This run uses the ASAP7 PDK with modified .lib files. The gates' delay, capacitance and power values were changed, so the results differ from those of the original ASAP7. The other PDK files (.lef, .gds, wire RC) are unchanged.

## src/rtl/sprite_line_engine.sv

```systemverilog
// sprite_line_engine: multi-sprite scanline compositor into a ping-pong line buffer.
// Optional horizontal mirroring via attr bit 27 when SPRITE_FLIP_EN is defined.
module sprite_line_engine #(
    parameter int NUM_SPRITES = 8,
    parameter int LB_DEPTH    = 320,
    parameter int IDX_W       = (NUM_SPRITES > 1) ? $clog2(NUM_SPRITES) : 1
) (
    input  logic             i_Clk,
    input  logic             reset,
    input  logic             attr_write,
    input  logic [IDX_W-1:0] attr_index,
    input  logic [27:0]      attr_wr_data,
    input  logic             line_start,
    input  logic [9:0]       next_row,
    input  logic             rd_en,
    input  logic [9:0]       rd_x,
    output logic [1:0]       rd_pixel,
    output logic [5:0]       rom_sprite_num,
    output logic [2:0]       rom_row,
    output logic [2:0]       rom_col,
    input  logic [1:0]       rom_pixel,
    output logic             busy,
    output logic             overflow
);
    localparam int AW = (LB_DEPTH > 1) ? $clog2(LB_DEPTH) : 1;
    localparam logic [9:0] DEPTH = 10'(LB_DEPTH);
    localparam logic [AW-1:0] LAST = AW'(LB_DEPTH - 1);
    localparam logic [IDX_W-1:0] LAST_IDX = IDX_W'(NUM_SPRITES - 1);

    typedef enum logic [2:0] {CLEAR, IDLE, SCAN, FETCH, DRAIN} state_t;

    state_t           state;
    logic [27:0]      attr [NUM_SPRITES];
    logic [1:0]       lb [2][LB_DEPTH];
    logic             front;
    logic [9:0]       row;
    logic [IDX_W-1:0] idx;
    logic [2:0]       c;
    logic [8:0]       x_l;
    logic [AW-1:0]    cnt;
    logic             pend;
    logic [9:0]       pend_addr;
`ifdef SPRITE_FLIP_EN
    logic             flip;
`endif

    logic [27:0] cur;
    logic [9:0]  dy;
    logic [9:0]  ra;
    logic        hit;
    logic        rd_ok;
    logic        wr_ok;
    logic [2:0]  col;

    always_comb begin
        cur   = attr[idx];
        dy    = row - cur[19:10];
        hit   = cur[26] && dy[9:4] == 6'd0;
        ra    = {1'b0, rd_x[9:1]};
        rd_ok = ra < DEPTH;
        wr_ok = pend && rom_pixel != 2'd0 && pend_addr < DEPTH;
`ifdef SPRITE_FLIP_EN
        col   = flip ? ~c : c;
`else
        col   = c;
`endif
    end

    logic unused_bits;
`ifdef SPRITE_FLIP_EN
    assign unused_bits = ^{rd_x[0], cur[0], dy[0]};
`else
    assign unused_bits = ^{rd_x[0], cur[27], cur[0], dy[0]};
`endif

    // The display read clears the front bank; the render writes the back bank.
    always_ff @(posedge i_Clk) begin
        if (state == CLEAR) begin
            lb[0][cnt] <= 2'd0;
            lb[1][cnt] <= 2'd0;
        end
        if (rd_en && rd_ok) lb[front][ra[AW-1:0]] <= 2'd0;
        if (wr_ok) lb[~front][pend_addr[AW-1:0]] <= rom_pixel;
    end

    always_ff @(posedge i_Clk) begin
        if (reset) begin
            state          <= CLEAR;
            cnt            <= '0;
            busy           <= 1'b1;
            overflow       <= 1'b0;
            front          <= 1'b0;
            rd_pixel       <= 2'd0;
            rom_sprite_num <= 6'd0;
            rom_row        <= 3'd0;
            rom_col        <= 3'd0;
            pend           <= 1'b0;
            pend_addr      <= 10'd0;
            idx            <= '0;
            c              <= 3'd0;
            row            <= 10'd0;
            x_l            <= 9'd0;
`ifdef SPRITE_FLIP_EN
            flip           <= 1'b0;
`endif
            for (int k = 0; k < NUM_SPRITES; k++) attr[k] <= 28'd0;
        end else begin
            if (attr_write && attr_index <= LAST_IDX) attr[attr_index] <= attr_wr_data;
            // Bank contents are undefined until the clear sweep has finished.
            if (rd_en) rd_pixel <= (state == CLEAR || !rd_ok) ? 2'd0 : lb[front][ra[AW-1:0]];
            pend <= 1'b0;
            if (state != CLEAR && line_start) begin
                overflow <= overflow | (state != IDLE);
                row      <= next_row;
                front    <= ~front;
                idx      <= LAST_IDX;
                state    <= SCAN;
                busy     <= 1'b1;
            end else begin
                case (state)
                    CLEAR: begin
                        cnt <= cnt + 1'b1;
                        if (cnt == LAST) begin
                            state <= IDLE;
                            busy  <= 1'b0;
                        end
                    end
                    IDLE: ;
                    SCAN: begin
                        if (hit) begin
                            rom_sprite_num <= cur[25:20];
                            rom_row        <= dy[3:1];
                            x_l            <= cur[9:1];
`ifdef SPRITE_FLIP_EN
                            flip           <= cur[27];
`endif
                            c              <= 3'd0;
                            state          <= FETCH;
                        end else if (idx == '0) begin
                            state <= IDLE;
                            busy  <= 1'b0;
                        end else begin
                            idx <= idx - 1'b1;
                        end
                    end
                    FETCH: begin
                        rom_col   <= col;
                        c         <= c + 3'd1;
                        pend      <= 1'b1;
                        pend_addr <= {1'b0, x_l} + {7'd0, c};
                        if (c == 3'd7) state <= DRAIN;
                    end
                    DRAIN: begin
                        if (idx == '0) begin
                            state <= IDLE;
                            busy  <= 1'b0;
                        end else begin
                            idx   <= idx - 1'b1;
                            state <= SCAN;
                        end
                    end
                    default: state <= CLEAR;
                endcase
            end
        end
    end
endmodule

```

## config.mk

```make
export PLATFORM = asap7
export DESIGN_NAME = sprite_line_engine
export DESIGN_NICKNAME = d
export VERILOG_FILES = /design/src/rtl/sprite_line_engine.sv
export SDC_FILE = /design/constraint.sdc
export NUM_CORES = 2
export LEC_CHECK = 0
export BUFFER_PORTS_ARGS = -buffer_cell BUFx3_ASAP7_75t_R
export CORE_ASPECT_RATIO = 0.75
export CORE_MARGIN = 0.5
export CORE_UTILIZATION = 45
export CORNER = TC
export CTS_CLUSTER_SIZE = 28
export DETAILED_ROUTE_END_ITERATION = 6
export PLACE_DENSITY_LB_ADDON = 0.2
export SETUP_SLACK_MARGIN = 50.0
export SYNTH_ARGS = -nofsm -noshare
export SYNTH_HDL_FRONTEND = slang
export SYNTH_SLANG_ARGS = --single-unit
export TC_NLDM_LIB_FILES = /design/modified/asap7sc7p5t_AO_RVT_TT_nldm_211120.lib /design/modified/asap7sc7p5t_INVBUF_RVT_TT_nldm_220122.lib /design/modified/asap7sc7p5t_OA_RVT_TT_nldm_211120.lib /design/modified/asap7sc7p5t_SIMPLE_RVT_TT_nldm_211120.lib /design/modified/asap7sc7p5t_SEQ_RVT_TT_nldm_220123.lib
```

## constraint.sdc

```tcl
# times in ps, capacitances in fF
create_clock -name i_Clk -period 1827 [get_ports i_Clk]
set_input_delay 365.4 -clock i_Clk [delete_from_list [all_inputs] [get_ports i_Clk]]
set_output_delay 365.4 -clock i_Clk [all_outputs]
set_load 2 [all_outputs]
```

## asap7_excerpts/config.mk

```make
# From asap7/config.mk (excerpt)
# The design's config.mk overrides what is set with ?=.
export DONT_USE_CELLS          = *x1p*_ASAP7* *xp*_ASAP7*
export DONT_USE_CELLS          += SDF* ICG*
export IO_PLACER_H             ?= M4
export IO_PLACER_V             ?= M5
export MIN_ROUTING_LAYER       ?= M2
export MIN_CLK_ROUTING_LAYER   ?= M4
export MAX_ROUTING_LAYER       ?= M7
```

## asap7_excerpts/tech.lef

```lef
# From asap7/lef/asap7_tech_1x_201209.lef (excerpt)
LAYER M2
  TYPE ROUTING ;
  DIRECTION HORIZONTAL ;
  WIDTH 0.018 ;
  PITCH 0.045 0.036 ;
END M2
LAYER M3
  TYPE ROUTING ;
  DIRECTION VERTICAL ;
  PITCH 0.036 ;
  WIDTH 0.018 ;
END M3
LAYER M4
  TYPE ROUTING ;
  DIRECTION HORIZONTAL ;
  PITCH 0.048 ;
  WIDTH 0.024 ;
END M4
LAYER M5
  TYPE ROUTING ;
  DIRECTION VERTICAL ;
  PITCH 0.048 ;
  WIDTH 0.024 ;
END M5
LAYER M6
  TYPE ROUTING ;
  DIRECTION HORIZONTAL ;
  PITCH 0.064 ;
  WIDTH 0.032 ;
END M6
LAYER M7
  TYPE ROUTING ;
  DIRECTION VERTICAL ;
  PITCH 0.064 ;
  WIDTH 0.032 ;
  TYPE ROUTING ;
  DIRECTION VERTICAL ;
END M7
# From asap7/lef/asap7sc7p5t_28_R_1x_220121a.lef (excerpt)
SITE asap7sc7p5t
  CLASS CORE ;
  SIZE 0.054 BY 0.270 ;
END asap7sc7p5t
```

## asap7_excerpts/setRC.tcl

```tcl
# From asap7/setRC.tcl (excerpt)
# Resistance in kohm and capacitance in fF, per um of wire. Final timing uses extracted values instead.
set_layer_rc -layer M2 -resistance 4.62311E-02 -capacitance 1.84542E-01
set_layer_rc -layer M3 -resistance 3.63251E-02 -capacitance 1.53955E-01
set_layer_rc -layer M4 -resistance 2.03083E-02 -capacitance 1.89434E-01
set_layer_rc -layer M5 -resistance 1.93005E-02 -capacitance 1.71593E-01
set_layer_rc -layer M6 -resistance 1.18619E-02 -capacitance 1.76146E-01
set_layer_rc -layer M7 -resistance 1.25311E-02 -capacitance 1.47030E-01
set_wire_rc -signal -resistance 3.23151E-02 -capacitance 1.73323E-01
set_wire_rc -clock -resistance 5.13971E-02 -capacitance 1.44549E-01
```

## asap7_excerpts/modified/cells.lib

```liberty
/* modified .lib: these are not the original PDK's values */
/* Excerpt of the modified library that the flow read. It holds, for a selection of cell families,
   the type with the most total area after synthesis. Some cells of the worst setup path after
   synthesis are included. Some of that path's arcs have their delay table, with only the index
   points near the path's slews and loads. Where several tables fit an arc's edges, the slowest sets
   its delay; tables that set no delay on this path are left out. The other tables are samples, cut
   to their first index points. Units and nominal conditions, the same in each file, are given once.
   Other cells, attributes and tables are omitted. */
/* /design/modified/asap7sc7p5t_AO_RVT_TT_nldm_211120.lib (modified) */
library (asap7sc7p5t_AO_RVT_TT_nldm_211120) {
  delay_model : table_lookup;
  capacitive_load_unit (1,ff);
  leakage_power_unit : "1pW";
  time_unit : "1ps";
  voltage_unit : "1V";
  nom_voltage : 0.7;
  lu_table_template (delay_template_7x7_x1) {
    variable_1 : input_net_transition;
    variable_2 : total_output_net_capacitance;
  }
  power_lut_template (power_template_7x7_x1) {
    variable_1 : input_transition_time;
    variable_2 : total_output_net_capacitance;
  }
  cell (AO32x1_ASAP7_75t_R) {
    area : 0.11664;
    leakage_power () {
      value : 184.369;
    }
    pin (Y) {
      direction : output;
      function : "(A1 * A2 * A3) + (B1 * B2)";
      internal_power () {
        related_pin : "B2";
        when : "(!A1 * !A2 * !A3 * B1)";
        rise_power (power_template_7x7_x1) {
          index_1 ("5, 10");
          index_2 ("0.72, 1.44, 2.88");
          values ( \
            "0.0955417, 0.0990069, 0.102577", \
            "0.0931944, 0.0966196, 0.10028" \
          );
        }
      }
    }
    pin (A1) {
      direction : input;
      capacitance : 0.663167;
      rise_capacitance : 0.658035;
      fall_capacitance : 0.663167;
    }
    pin (A2) {
      direction : input;
      capacitance : 0.550271;
      rise_capacitance : 0.550271;
      fall_capacitance : 0.5454;
    }
    pin (A3) {
      direction : input;
      capacitance : 0.614232;
      rise_capacitance : 0.614232;
      fall_capacitance : 0.608587;
    }
    pin (B1) {
      direction : input;
      capacitance : 0.584827;
      rise_capacitance : 0.584827;
      fall_capacitance : 0.584809;
    }
    pin (B2) {
      direction : input;
      capacitance : 0.529496;
      rise_capacitance : 0.529496;
      fall_capacitance : 0.522026;
    }
  }
  cell (AOI22x1_ASAP7_75t_R) {
    area : 0.1458;
    pin (Y) {
      direction : output;
      function : "(!A1 * !B1) + (!A1 * !B2) + (!A2 * !B1) + (!A2 * !B2)";
      timing () {
        related_pin : "B2";
        timing_sense : negative_unate;
        timing_type : combinational;
        when : "(!A1 * A2 * B1)";
        cell_rise (delay_template_7x7_x1) {
          index_1 ("20, 40");
          index_2 ("1.44, 2.88");
          values ( \
            "28.5062, 37.1939", \
            "34.8741, 44.775" \
          );
        }
      }
    }
    pin (A1) {
      direction : input;
      capacitance : 1.41405;
      rise_capacitance : 1.41405;
      fall_capacitance : 1.39087;
    }
    pin (A2) {
      direction : input;
      capacitance : 1.59122;
      rise_capacitance : 1.59114;
      fall_capacitance : 1.59122;
    }
    pin (B1) {
      direction : input;
      capacitance : 1.29024;
      rise_capacitance : 1.29024;
      fall_capacitance : 1.289;
    }
    pin (B2) {
      direction : input;
      capacitance : 1.48018;
      rise_capacitance : 1.46169;
      fall_capacitance : 1.48018;
    }
  }
}
/* /design/modified/asap7sc7p5t_INVBUF_RVT_TT_nldm_220122.lib (modified) */
library (asap7sc7p5t_INVBUF_RVT_TT_nldm_211120) {
  lu_table_template (delay_template_7x7_x1) {
    variable_1 : input_net_transition;
    variable_2 : total_output_net_capacitance;
  }
  cell (BUFx2_ASAP7_75t_R) {
    area : 0.0729;
    leakage_power () {
      value : 117.326;
    }
    pin (Y) {
      direction : output;
      function : "A";
      timing () {
        related_pin : "A";
        timing_sense : positive_unate;
        timing_type : combinational;
        cell_fall (delay_template_7x7_x1) {
          index_1 ("20, 40, 80, 160");
          index_2 ("5.76, 11.52, 23.04");
          values ( \
            "26.893, 35.1088, 50.9514", \
            "32.5128, 40.6757, 56.4477", \
            "40.4047, 48.6557, 64.5645", \
            "51.3773, 59.8367, 75.7273" \
          );
        }
      }
    }
    pin (A) {
      direction : input;
      capacitance : 0.528936;
      rise_capacitance : 0.528936;
      fall_capacitance : 0.528888;
    }
  }
  cell (INVx1_ASAP7_75t_R) {
    area : 0.04374;
    leakage_power () {
      value : 83.9004;
    }
    pin (Y) {
      direction : output;
      function : "!A";
      timing () {
        related_pin : "A";
        timing_sense : negative_unate;
        timing_type : combinational;
        cell_fall (delay_template_7x7_x1) {
          index_1 ("20, 40");
          index_2 ("5.76, 11.52, 23.04");
          values ( \
            "39.8837, 66.8146, 120.29", \
            "50.4706, 77.2632, 130.651" \
          );
        }
      }
    }
    pin (A) {
      direction : input;
      capacitance : 0.712917;
      rise_capacitance : 0.712917;
      fall_capacitance : 0.712594;
    }
  }
}
/* /design/modified/asap7sc7p5t_OA_RVT_TT_nldm_211120.lib (modified) */
library (asap7sc7p5t_OA_RVT_TT_nldm_211120) {
  lu_table_template (delay_template_7x7_x1) {
    variable_1 : input_net_transition;
    variable_2 : total_output_net_capacitance;
  }
  power_lut_template (power_template_7x7_x1) {
    variable_1 : input_transition_time;
    variable_2 : total_output_net_capacitance;
  }
  cell (OA211x2_ASAP7_75t_R) {
    area : 0.11664;
    leakage_power () {
      value : 258.267;
    }
    pin (Y) {
      direction : output;
      function : "(A1 * B * C) + (A2 * B * C)";
      internal_power () {
        related_pin : "C";
        when : "(!A1 * A2 * B)";
        rise_power (power_template_7x7_x1) {
          index_1 ("5, 10");
          index_2 ("1.44, 2.88, 5.76");
          values ( \
            "0.169679, 0.175253, 0.182374", \
            "0.167902, 0.173601, 0.181211" \
          );
        }
      }
    }
    pin (A1) {
      direction : input;
      capacitance : 0.702852;
      rise_capacitance : 0.695697;
      fall_capacitance : 0.702852;
    }
    pin (A2) {
      direction : input;
      capacitance : 0.744348;
      rise_capacitance : 0.743977;
      fall_capacitance : 0.744348;
    }
    pin (B) {
      direction : input;
      capacitance : 0.567089;
      rise_capacitance : 0.567089;
      fall_capacitance : 0.558071;
    }
    pin (C) {
      direction : input;
      capacitance : 0.582414;
      rise_capacitance : 0.582414;
      fall_capacitance : 0.570033;
    }
  }
  cell (OA21x2_ASAP7_75t_R) {
    area : 0.10206;
    pin (Y) {
      direction : output;
      function : "(A1 * B) + (A2 * B)";
      timing () {
        related_pin : "A2";
        timing_sense : positive_unate;
        timing_type : combinational;
        cell_fall (delay_template_7x7_x1) {
          index_1 ("20, 40, 80");
          index_2 ("1.44, 2.88");
          values ( \
            "24.3065, 27.2849", \
            "29.4825, 32.4781", \
            "36.919, 40.099" \
          );
        }
      }
    }
    pin (A1) {
      direction : input;
      capacitance : 0.798745;
      rise_capacitance : 0.787889;
      fall_capacitance : 0.798745;
    }
    pin (A2) {
      direction : input;
      capacitance : 0.842243;
      rise_capacitance : 0.840851;
      fall_capacitance : 0.842243;
    }
    pin (B) {
      direction : input;
      capacitance : 0.824622;
      rise_capacitance : 0.824622;
      fall_capacitance : 0.81376;
    }
  }
}
/* /design/modified/asap7sc7p5t_SIMPLE_RVT_TT_nldm_211120.lib (modified) */
library (asap7sc7p5t_SIMPLE_RVT_TT_nldm_211120) {
  lu_table_template (delay_template_7x7_x1) {
    variable_1 : input_net_transition;
    variable_2 : total_output_net_capacitance;
  }
  cell (AND2x2_ASAP7_75t_R) {
    area : 0.08748;
    leakage_power () {
      value : 118.331;
    }
    pin (Y) {
      direction : output;
      function : "(A * B)";
      timing () {
        related_pin : "A";
        timing_sense : positive_unate;
        timing_type : combinational;
        cell_rise (delay_template_7x7_x1) {
          index_1 ("5, 10, 20");
          index_2 ("1.44, 2.88");
          values ( \
            "24.527, 29.0497", \
            "26.0559, 30.565", \
            "28.9697, 33.4711" \
          );
        }
      }
    }
    pin (A) {
      direction : input;
      capacitance : 0.473659;
      rise_capacitance : 0.473659;
      fall_capacitance : 0.460701;
    }
    pin (B) {
      direction : input;
      capacitance : 0.515796;
      rise_capacitance : 0.515504;
      fall_capacitance : 0.515796;
    }
  }
  cell (FAx1_ASAP7_75t_R) {
    area : 0.20412;
    leakage_power () {
      value : 267.358;
    }
    pin (CON) {
      direction : output;
      function : "(!A * !B) + (!A * !CI) + (!B * !CI)";
      timing () {
        related_pin : "A";
        timing_sense : negative_unate;
        timing_type : combinational;
        cell_rise (delay_template_7x7_x1) {
          index_1 ("5, 10");
          index_2 ("0.72, 1.44");
          values ( \
            "24.8695, 32.1649", \
            "26.9411, 34.306" \
          );
        }
      }
    }
    pin (SN) {
      direction : output;
      function : "(A * B * !CI) + (A * !B * CI) + (!A * B * CI) + (!A * !B * !CI)";
    }
    pin (A) {
      direction : input;
      capacitance : 2.06446;
      rise_capacitance : 2.06032;
      fall_capacitance : 2.06446;
    }
    pin (B) {
      direction : input;
      capacitance : 2.25628;
      rise_capacitance : 2.25532;
      fall_capacitance : 2.25628;
    }
    pin (CI) {
      direction : input;
      capacitance : 1.68874;
      rise_capacitance : 1.6863;
      fall_capacitance : 1.68874;
    }
  }
  cell (NAND2x1_ASAP7_75t_R) {
    area : 0.08748;
    leakage_power () {
      value : 78.4625;
    }
    pin (Y) {
      direction : output;
      function : "(!A) + (!B)";
      timing () {
        related_pin : "A";
        timing_sense : negative_unate;
        timing_type : combinational;
        cell_rise (delay_template_7x7_x1) {
          index_1 ("5, 10");
          index_2 ("0.72, 1.44");
          values ( \
            "11.311, 14.542", \
            "13.1808, 16.5179" \
          );
        }
      }
    }
    pin (A) {
      direction : input;
      capacitance : 1.12881;
      rise_capacitance : 1.12881;
      fall_capacitance : 1.08753;
    }
    pin (B) {
      direction : input;
      capacitance : 1.12898;
      rise_capacitance : 1.12728;
      fall_capacitance : 1.12898;
    }
  }
  cell (NOR2x1_ASAP7_75t_R) {
    area : 0.08748;
    leakage_power () {
      value : 116.529;
    }
    pin (Y) {
      direction : output;
      function : "(!A * !B)";
      timing () {
        related_pin : "B";
        timing_sense : negative_unate;
        timing_type : combinational;
        cell_fall (delay_template_7x7_x1) {
          index_1 ("40, 80, 160");
          index_2 ("0.72, 1.44");
          values ( \
            "17.1117, 21.9233", \
            "22.611, 29.0758", \
            "30.2122, 39.0336" \
          );
        }
      }
    }
    pin (A) {
      direction : input;
      capacitance : 1.42193;
      rise_capacitance : 1.36852;
      fall_capacitance : 1.42193;
    }
    pin (B) {
      direction : input;
      capacitance : 1.4444;
      rise_capacitance : 1.4444;
      fall_capacitance : 1.44089;
    }
  }
  cell (OR3x1_ASAP7_75t_R) {
    area : 0.08748;
    leakage_power () {
      value : 90.8836;
    }
    pin (Y) {
      direction : output;
      function : "(A) + (B) + (C)";
    }
    pin (A) {
      direction : input;
      capacitance : 0.857688;
      rise_capacitance : 0.857688;
      fall_capacitance : 0.854647;
    }
    pin (B) {
      direction : input;
      capacitance : 0.80194;
      rise_capacitance : 0.785527;
      fall_capacitance : 0.80194;
    }
    pin (C) {
      direction : input;
      capacitance : 0.802355;
      rise_capacitance : 0.784411;
      fall_capacitance : 0.802355;
    }
  }
  cell (OR5x1_ASAP7_75t_R) {
    area : 0.11664;
    pin (Y) {
      direction : output;
      function : "(A) + (B) + (C) + (D) + (E)";
      timing () {
        related_pin : "A";
        timing_sense : positive_unate;
        timing_type : combinational;
        cell_fall (delay_template_7x7_x1) {
          index_1 ("5, 10, 20, 40");
          index_2 ("1.44, 2.88, 5.76");
          values ( \
            "53.3454, 62.7291, 78.0293", \
            "54.3502, 63.7281, 79.0424", \
            "57.0301, 66.3953, 81.7074", \
            "63.7746, 73.1088, 88.6409" \
          );
        }
      }
    }
    pin (A) {
      direction : input;
      capacitance : 0.749158;
      rise_capacitance : 0.749158;
      fall_capacitance : 0.747181;
    }
    pin (B) {
      direction : input;
      capacitance : 0.681017;
      rise_capacitance : 0.664326;
      fall_capacitance : 0.681017;
    }
    pin (C) {
      direction : input;
      capacitance : 0.678609;
      rise_capacitance : 0.661439;
      fall_capacitance : 0.678609;
    }
    pin (D) {
      direction : input;
      capacitance : 0.679522;
      rise_capacitance : 0.662709;
      fall_capacitance : 0.679522;
    }
    pin (E) {
      direction : input;
      capacitance : 0.733619;
      rise_capacitance : 0.715588;
      fall_capacitance : 0.733619;
    }
  }
  cell (XNOR2x2_ASAP7_75t_R) {
    area : 0.16038;
    leakage_power () {
      value : 371.363;
    }
    pin (Y) {
      direction : output;
      function : "(A * B) + (!A * !B)";
      timing () {
        related_pin : "A";
        timing_sense : positive_unate;
        timing_type : combinational;
        when : "B";
        cell_rise (delay_template_7x7_x1) {
          index_1 ("5, 10");
          index_2 ("1.44, 2.88, 5.76");
          values ( \
            "28.8239, 33.6883, 42.0421", \
            "30.3436, 35.2075, 43.5629" \
          );
        }
      }
    }
    pin (A) {
      direction : input;
      capacitance : 1.19637;
      rise_capacitance : 1.19112;
      fall_capacitance : 1.19637;
    }
    pin (B) {
      direction : input;
      capacitance : 1.15663;
      rise_capacitance : 1.15663;
      fall_capacitance : 1.028;
    }
  }
}
/* /design/modified/asap7sc7p5t_SEQ_RVT_TT_nldm_220123.lib (modified) */
library (asap7sc7p5t_SEQ_RVT_TT_nldm_220123) {
  lu_table_template (delay_template_7x7) {
    variable_1 : input_net_transition;
    variable_2 : total_output_net_capacitance;
  }
  power_lut_template (passive_power_template_7x1) {
    variable_1 : input_transition_time;
  }
  cell (DFFHQNx1_ASAP7_75t_R) {
    area : 0.2916;
    leakage_power () {
      value : 181.492;
    }
    pin (QN) {
      direction : output;
      function : "IQN";
      timing () {
        related_pin : "CLK";
        timing_sense : non_unate;
        timing_type : rising_edge;
        cell_rise (delay_template_7x7) {
          index_1 ("5, 10");
          index_2 ("0.72, 1.44");
          values ( \
            "63.2956, 69.874", \
            "65.6253, 72.2111" \
          );
        }
      }
    }
    pin (CLK) {
      direction : input;
      capacitance : 0.564936;
      rise_capacitance : 0.564616;
      fall_capacitance : 0.564936;
      internal_power () {
        when : "(!D * !QN)";
        fall_power (passive_power_template_7x1) {
          index_1 ("5, 10, 20");
          values ( \
            "0.556622, 0.553293, 0.547571" \
          );
        }
      }
    }
    pin (D) {
      direction : input;
      capacitance : 0.664998;
      rise_capacitance : 0.664998;
      fall_capacitance : 0.66129;
    }
    ff (IQN,IQNN) {
      clocked_on : "CLK";
      next_state : "!D";
    }
  }
}
```

(results with the modified .lib)
* Cells and area after synthesis, for the excerpt's cell types
** Cells by type
- DFFHQNx1 :: count 1557, area of all instances 454.021 µm²
- AO32x1 :: count 1587, area of all instances 185.108 µm²
- OA211x2 :: count 747, area of all instances 87.130 µm²
- BUFx2 :: count 1171, area of all instances 85.366 µm²
- NAND2x1 :: count 817, area of all instances 71.471 µm²
- INVx1 :: count 1544, area of all instances 67.535 µm²
- OR3x1 :: count 501, area of all instances 43.827 µm²
- AND2x2 :: count 217, area of all instances 18.983 µm²
- OA21x2 :: count 165, area of all instances 16.840 µm²
- NOR2x1 :: count 48, area of all instances 4.199 µm²
- XNOR2x2 :: count 15, area of all instances 2.406 µm²
- FAx1 :: count 3, area of all instances 0.612 µm²
- OR5x1 :: count 4, area of all instances 0.467 µm²
- AOI22x1 :: count 3, area of all instances 0.437 µm²
- types not in the excerpt (38) :: count 1283, area of all instances 170.717 µm²
- all cells :: count 9662, area of all instances 1209.119 µm²

* Worst setup path after synthesis, arc by arc
No wires, ideal clock.
** Launch
- Path kind :: input to register
- Input arrival :: 365.4 ps
** Arc by arc
- BUFx2 :: timing arc A -> Y, edge in and out rise -> rise, slew at the input 0.0 ps, fanout 10, load 7.12 fF, arc delay 23.1 ps, arrival at the output 388.5 ps
- INVx1 :: timing arc A -> Y, edge in and out rise -> fall, slew at the input 29.2 ps, fanout 9, load 6.39 fF, arc delay 47.7 ps, arrival at the output 436.1 ps
- BUFx2 :: timing arc A -> Y, edge in and out fall -> fall, slew at the input 67.2 ps, fanout 10, load 6.92 fF, arc delay 39.5 ps, arrival at the output 475.7 ps
- BUFx2 :: timing arc A -> Y, edge in and out fall -> fall, slew at the input 24.3 ps, fanout 10, load 8.22 fF, arc delay 31.6 ps, arrival at the output 507.3 ps
- BUFx2 :: timing arc A -> Y, edge in and out fall -> fall, slew at the input 26.7 ps, fanout 10, load 8.55 fF, arc delay 32.8 ps, arrival at the output 540.0 ps
- OR3x1 :: timing arc A -> Y, edge in and out fall -> fall, slew at the input 27.7 ps, fanout 1, load 0.61 fF, arc delay 40.2 ps, arrival at the output 580.3 ps
- AO33x2 :: timing arc A3 -> Y, edge in and out fall -> fall, slew at the input 14.8 ps, fanout 1, load 0.84 fF, arc delay 64.8 ps, arrival at the output 645.0 ps
- OA21x2 :: timing arc A2 -> Y, edge in and out fall -> fall, slew at the input 20.3 ps, fanout 1, load 0.80 fF, arc delay 23.1 ps, arrival at the output 668.1 ps
- OR3x1 :: timing arc B -> Y, edge in and out fall -> fall, slew at the input 8.0 ps, fanout 1, load 0.52 fF, arc delay 34.9 ps, arrival at the output 703.1 ps
- AO22x1 :: timing arc B1 -> Y, edge in and out fall -> fall, slew at the input 13.7 ps, fanout 1, load 0.75 fF, arc delay 41.5 ps, arrival at the output 744.5 ps
- OR5x1 :: timing arc A -> Y, edge in and out fall -> fall, slew at the input 18.2 ps, fanout 1, load 1.48 fF, arc delay 56.8 ps, arrival at the output 801.3 ps
- AOI22x1 :: timing arc B2 -> Y, edge in and out fall -> rise, slew at the input 28.3 ps, fanout 1, load 1.44 fF, arc delay 31.2 ps, arrival at the output 832.5 ps
- NOR2x1 :: timing arc B -> Y, edge in and out rise -> fall, slew at the input 42.7 ps, fanout 1, load 0.66 fF, arc delay 17.1 ps, arrival at the output 849.6 ps
** At the end point
- Arrival :: 849.6 ps
- Required time :: 1816.2 ps
- Setup slack :: 966.6 ps

(results with the modified .lib)
==> impl_metrics.yaml <==
timing:
  fin_setup_tns_ps: 0
  slew_viol_final: 206
  min_period_ps: 1010
  relSlewSlack_pct: -46.2
  setup_viol: 0
  hold_viol_final: 0
  fin_ws_ps: 817
  rsz0062_at_grt: "no"
  tightestPinTransition_ps: 468
  finClkSkew_ps: 14.3
  holdWs_ps: 70.3
  max_freq_ghz: 0.990
  fin_crit_sh_pct: 55.3
power_and_ir_drop:
  power_mw: 2.25
  p_sw_mw: 0.533
  clkPwrFrac_pct: 48.7
  leakage_nw: 1360
  swShare_pct: 23.7
  combPwrFrac_pct: 7.0
  intPower_mw: 1.71
  power.density_nw_per_um2: 1860
  peakVddDrop_mv: 1.77
  share_seq_of_total_power_pct: 44.3
layout:
  drive_above_1_share_pct: 20.7
  fin_util_pct: 45.2
  antenna_cells: 0
  area_delta_synth_final_pct: 0.139
  layout.nets: 8859
floorplanning:
  ios: 74
  row_count: 166
  initial_utilization_pct: 45.1
  coreArea_um2: 2680
  fp.dieW_um: 60.9
  dieArea_um2: 2790
  die_y_um: 45.9
clock_network:
  cts_buffers: 89
  cts_setup_buffers: 0
  cts_tree: "done"
  clock_path_buffers: 3
  cts.sinks: 1557
  clockRootBuffer: "BUFx16f"
  clock_latency_ps: 98
  hold_buffers: 0
  cts-resized-gates: 0
  htree_levels: 3
  clk_pin_slew_ps: 14
route:
  drt_first_pass_iters: 6
  via_per_inst: 10.6
  vias: 99000
  ant_nets: 0
  wl_per_cell_um: 4.16
  wl_um: 39000
  first_iter_violations: 3443
  drc_errors: 0
place:
  globalplace.congestion: 0.618
  io_buffer_count: 70
  hpwl_um: 23500
  place_ws_ps: 759
setup_path:
  crit_slowest_cell: "AO32x1"
  crit_type: "input pin to flop"
  worst_path_dominant_cell_family: "compound AO/OA/AOI/OAI gates"
  r2r-end: "rd_pixel[0]"
  path_max_fanout: 65
  setup.worst_path.end: "rd_pixel[0]"
  crit_chain: "BUFx6f -> INVx8 -> BUFx24 -> BUFx3 -> OA211x2 -> OR3x1 -> AO33x2 -> OA21x2 -> AO21x1 -> AO32x1 -> OR3x1 -> AO32x1 -> AND2x2"
  path_buf_inv: 4
  startpoint: "rd_x[2]"
  cp-start-kind: "input pin"
  crit_arrival_ps: 1091
  critPathMaxStageDelay_ps: 79
  end_kind: "flop"
  reg2reg_depth: 11
  path_depth: 13
  regToRegSetupSlack_ps: 828
  worstPathRequired_ps: 1908
global_routing:
  grt_pass1_wl_um: 53400
  grt_max_degree: 143
  grt_pass1_vias: 80500
  grt_overflow: 0
  grt_usage_pct: 16.0
synth:
  synthesis.nets: 9723
  synth.distinct_cells: 52
  synth_cells: 9662
  netlist_area_um2: 1210
  synthArstFlopShare_pct: 0
  ys_seq_area_share_pct: 37.5
  syn_avg_cell_area_um2: 0.125
  ys_warn_count: 1
  synth_flop_cell: "DFFHQNx1"
  ys_ff_latch: 1557
outcome:
  status: "complete, but fails checks"
  violations: "slew limit"
job:
  max_cap_violations: 0
min_path:
  holdCritPathClass: "flop to flop"
flip-flops by register name, indices dropped and copies added, names as in the netlist, 6 cells and up, named ones only:
signal          flops
x_l                 9
cnt                 9
row                10
attr              208
pend_addr          10
rom_sprite_num      6
lb               1280
cells by family after synthesis:
logic type | synth area share, %
AO/OA/AOI/OAI | 36.0
buffers and inverters | 13.2
flip-flops | 37.5
adder cells (fa/ha/maj) | 0.0832
XOR/XNOR | 0.252
AND/OR/NAND/NOR | 12.9
Yosys cell counts (all sizes together), types with 5 or more instances:
library cell | number | area [µm²]
AO33 | 87 | 12.7
OA211 | 747 | 87.1
AND2 | 218 | 19.1
OR2 | 26 | 2.27
OA222 | 103 | 18.0
AO21 | 153 | 13.4
AOI221 | 238 | 48.6
OR3 | 501 | 43.8
INV | 1548 | 67.9
NAND2 | 817 | 71.5
DFFHQN | 1557 | 454
XNOR2 | 15 | 2.41
OAI21 | 113 | 13.2
BUF | 1235 | 92.1
OA21 | 165 | 16.8
AND3 | 141 | 12.3
AO32 | 1589 | 185
AOI21 | 308 | 35.9
NOR2 | 48 | 4.20
OR4 | 5 | 0.510
NAND3 | 5 | 0.933
cell type report:
| cell class | instances | area (µm²) |
|---|---|---|
| flip-flops and latches | 1557 | 454 |
| clock inverters | 17 | 1.76 |
| well taps | 500 | 14.6 |
| repair buffers | 280 | 28.1 |
| multi-input cells | 5322 | 595 |
| inverters | 1548 | 68.1 |
| clock buffers | 144 | 49.0 |
| fillers | 13000 | 1470 |
power by group through the flow:
stage	Combinational, mW	Clock, mW	Sequential, mW
2_1_floorplan	0.128	0	1.02
3_3_place_gp	0.152	0	1.03
3_5_place_dp	0.152	0	1.03
4_1_cts	0.153	1.09	0.997
5_1_grt	0.160	1.12	0.993
6_report	0.158	1.09	0.995
worst min path at each step:
| stage | startpoint | slack, ps | to | cells after the start |
|---|---|---|---|---|
| floorplan | busy | 68 | busy | 1 |
| global placement | busy | 71 | busy | 1 |
| detailed placement | busy | 70 | busy | 1 |
| CTS | busy | 71 | busy | 1 |
| global route | busy | 73 | busy | 1 |
| finish | busy | 70 | busy | 1 |
routing by layer:
metal | wire, µm | part of all wire (%) | global-route usage [%] | vias to the layer above
M1 | - | - | - | 33700
M2 | 13400 | 34 | 37.7 | 54400
M3 | 17200 | 44 | 29.6 | 9741
M4 | 6940 | 18 | 7.91 | 989
M5 | 1180 | 3.0 | 3.04 | 102
M6 | 190 | 0.49 | 0.572 | 5
M7 | 16 | 0.041 | 0.0355 | -
per-stage QoR:
step	cell area, µm²	std cells
6_report	1210	9368
3_3_place_gp	1160	9205
2_1_floorplan	1210	9662
4_1_cts	1210	9366
5_1_grt	1210	9368
3_5_place_dp	1160	9205
cells in the final DEF, fill, tap and decap left out, types with 217 or more instances in the layout:
cell and count:
BUFx3 232, OR3x1 501, AO32x1 1587, DFFHQNx1 1552, INVx1 1539, OA211x2 747, AOI21x1 308, AND2x2 217
NAND2x1 817, AOI221x1 238
(Power assumes the default switching activity.)
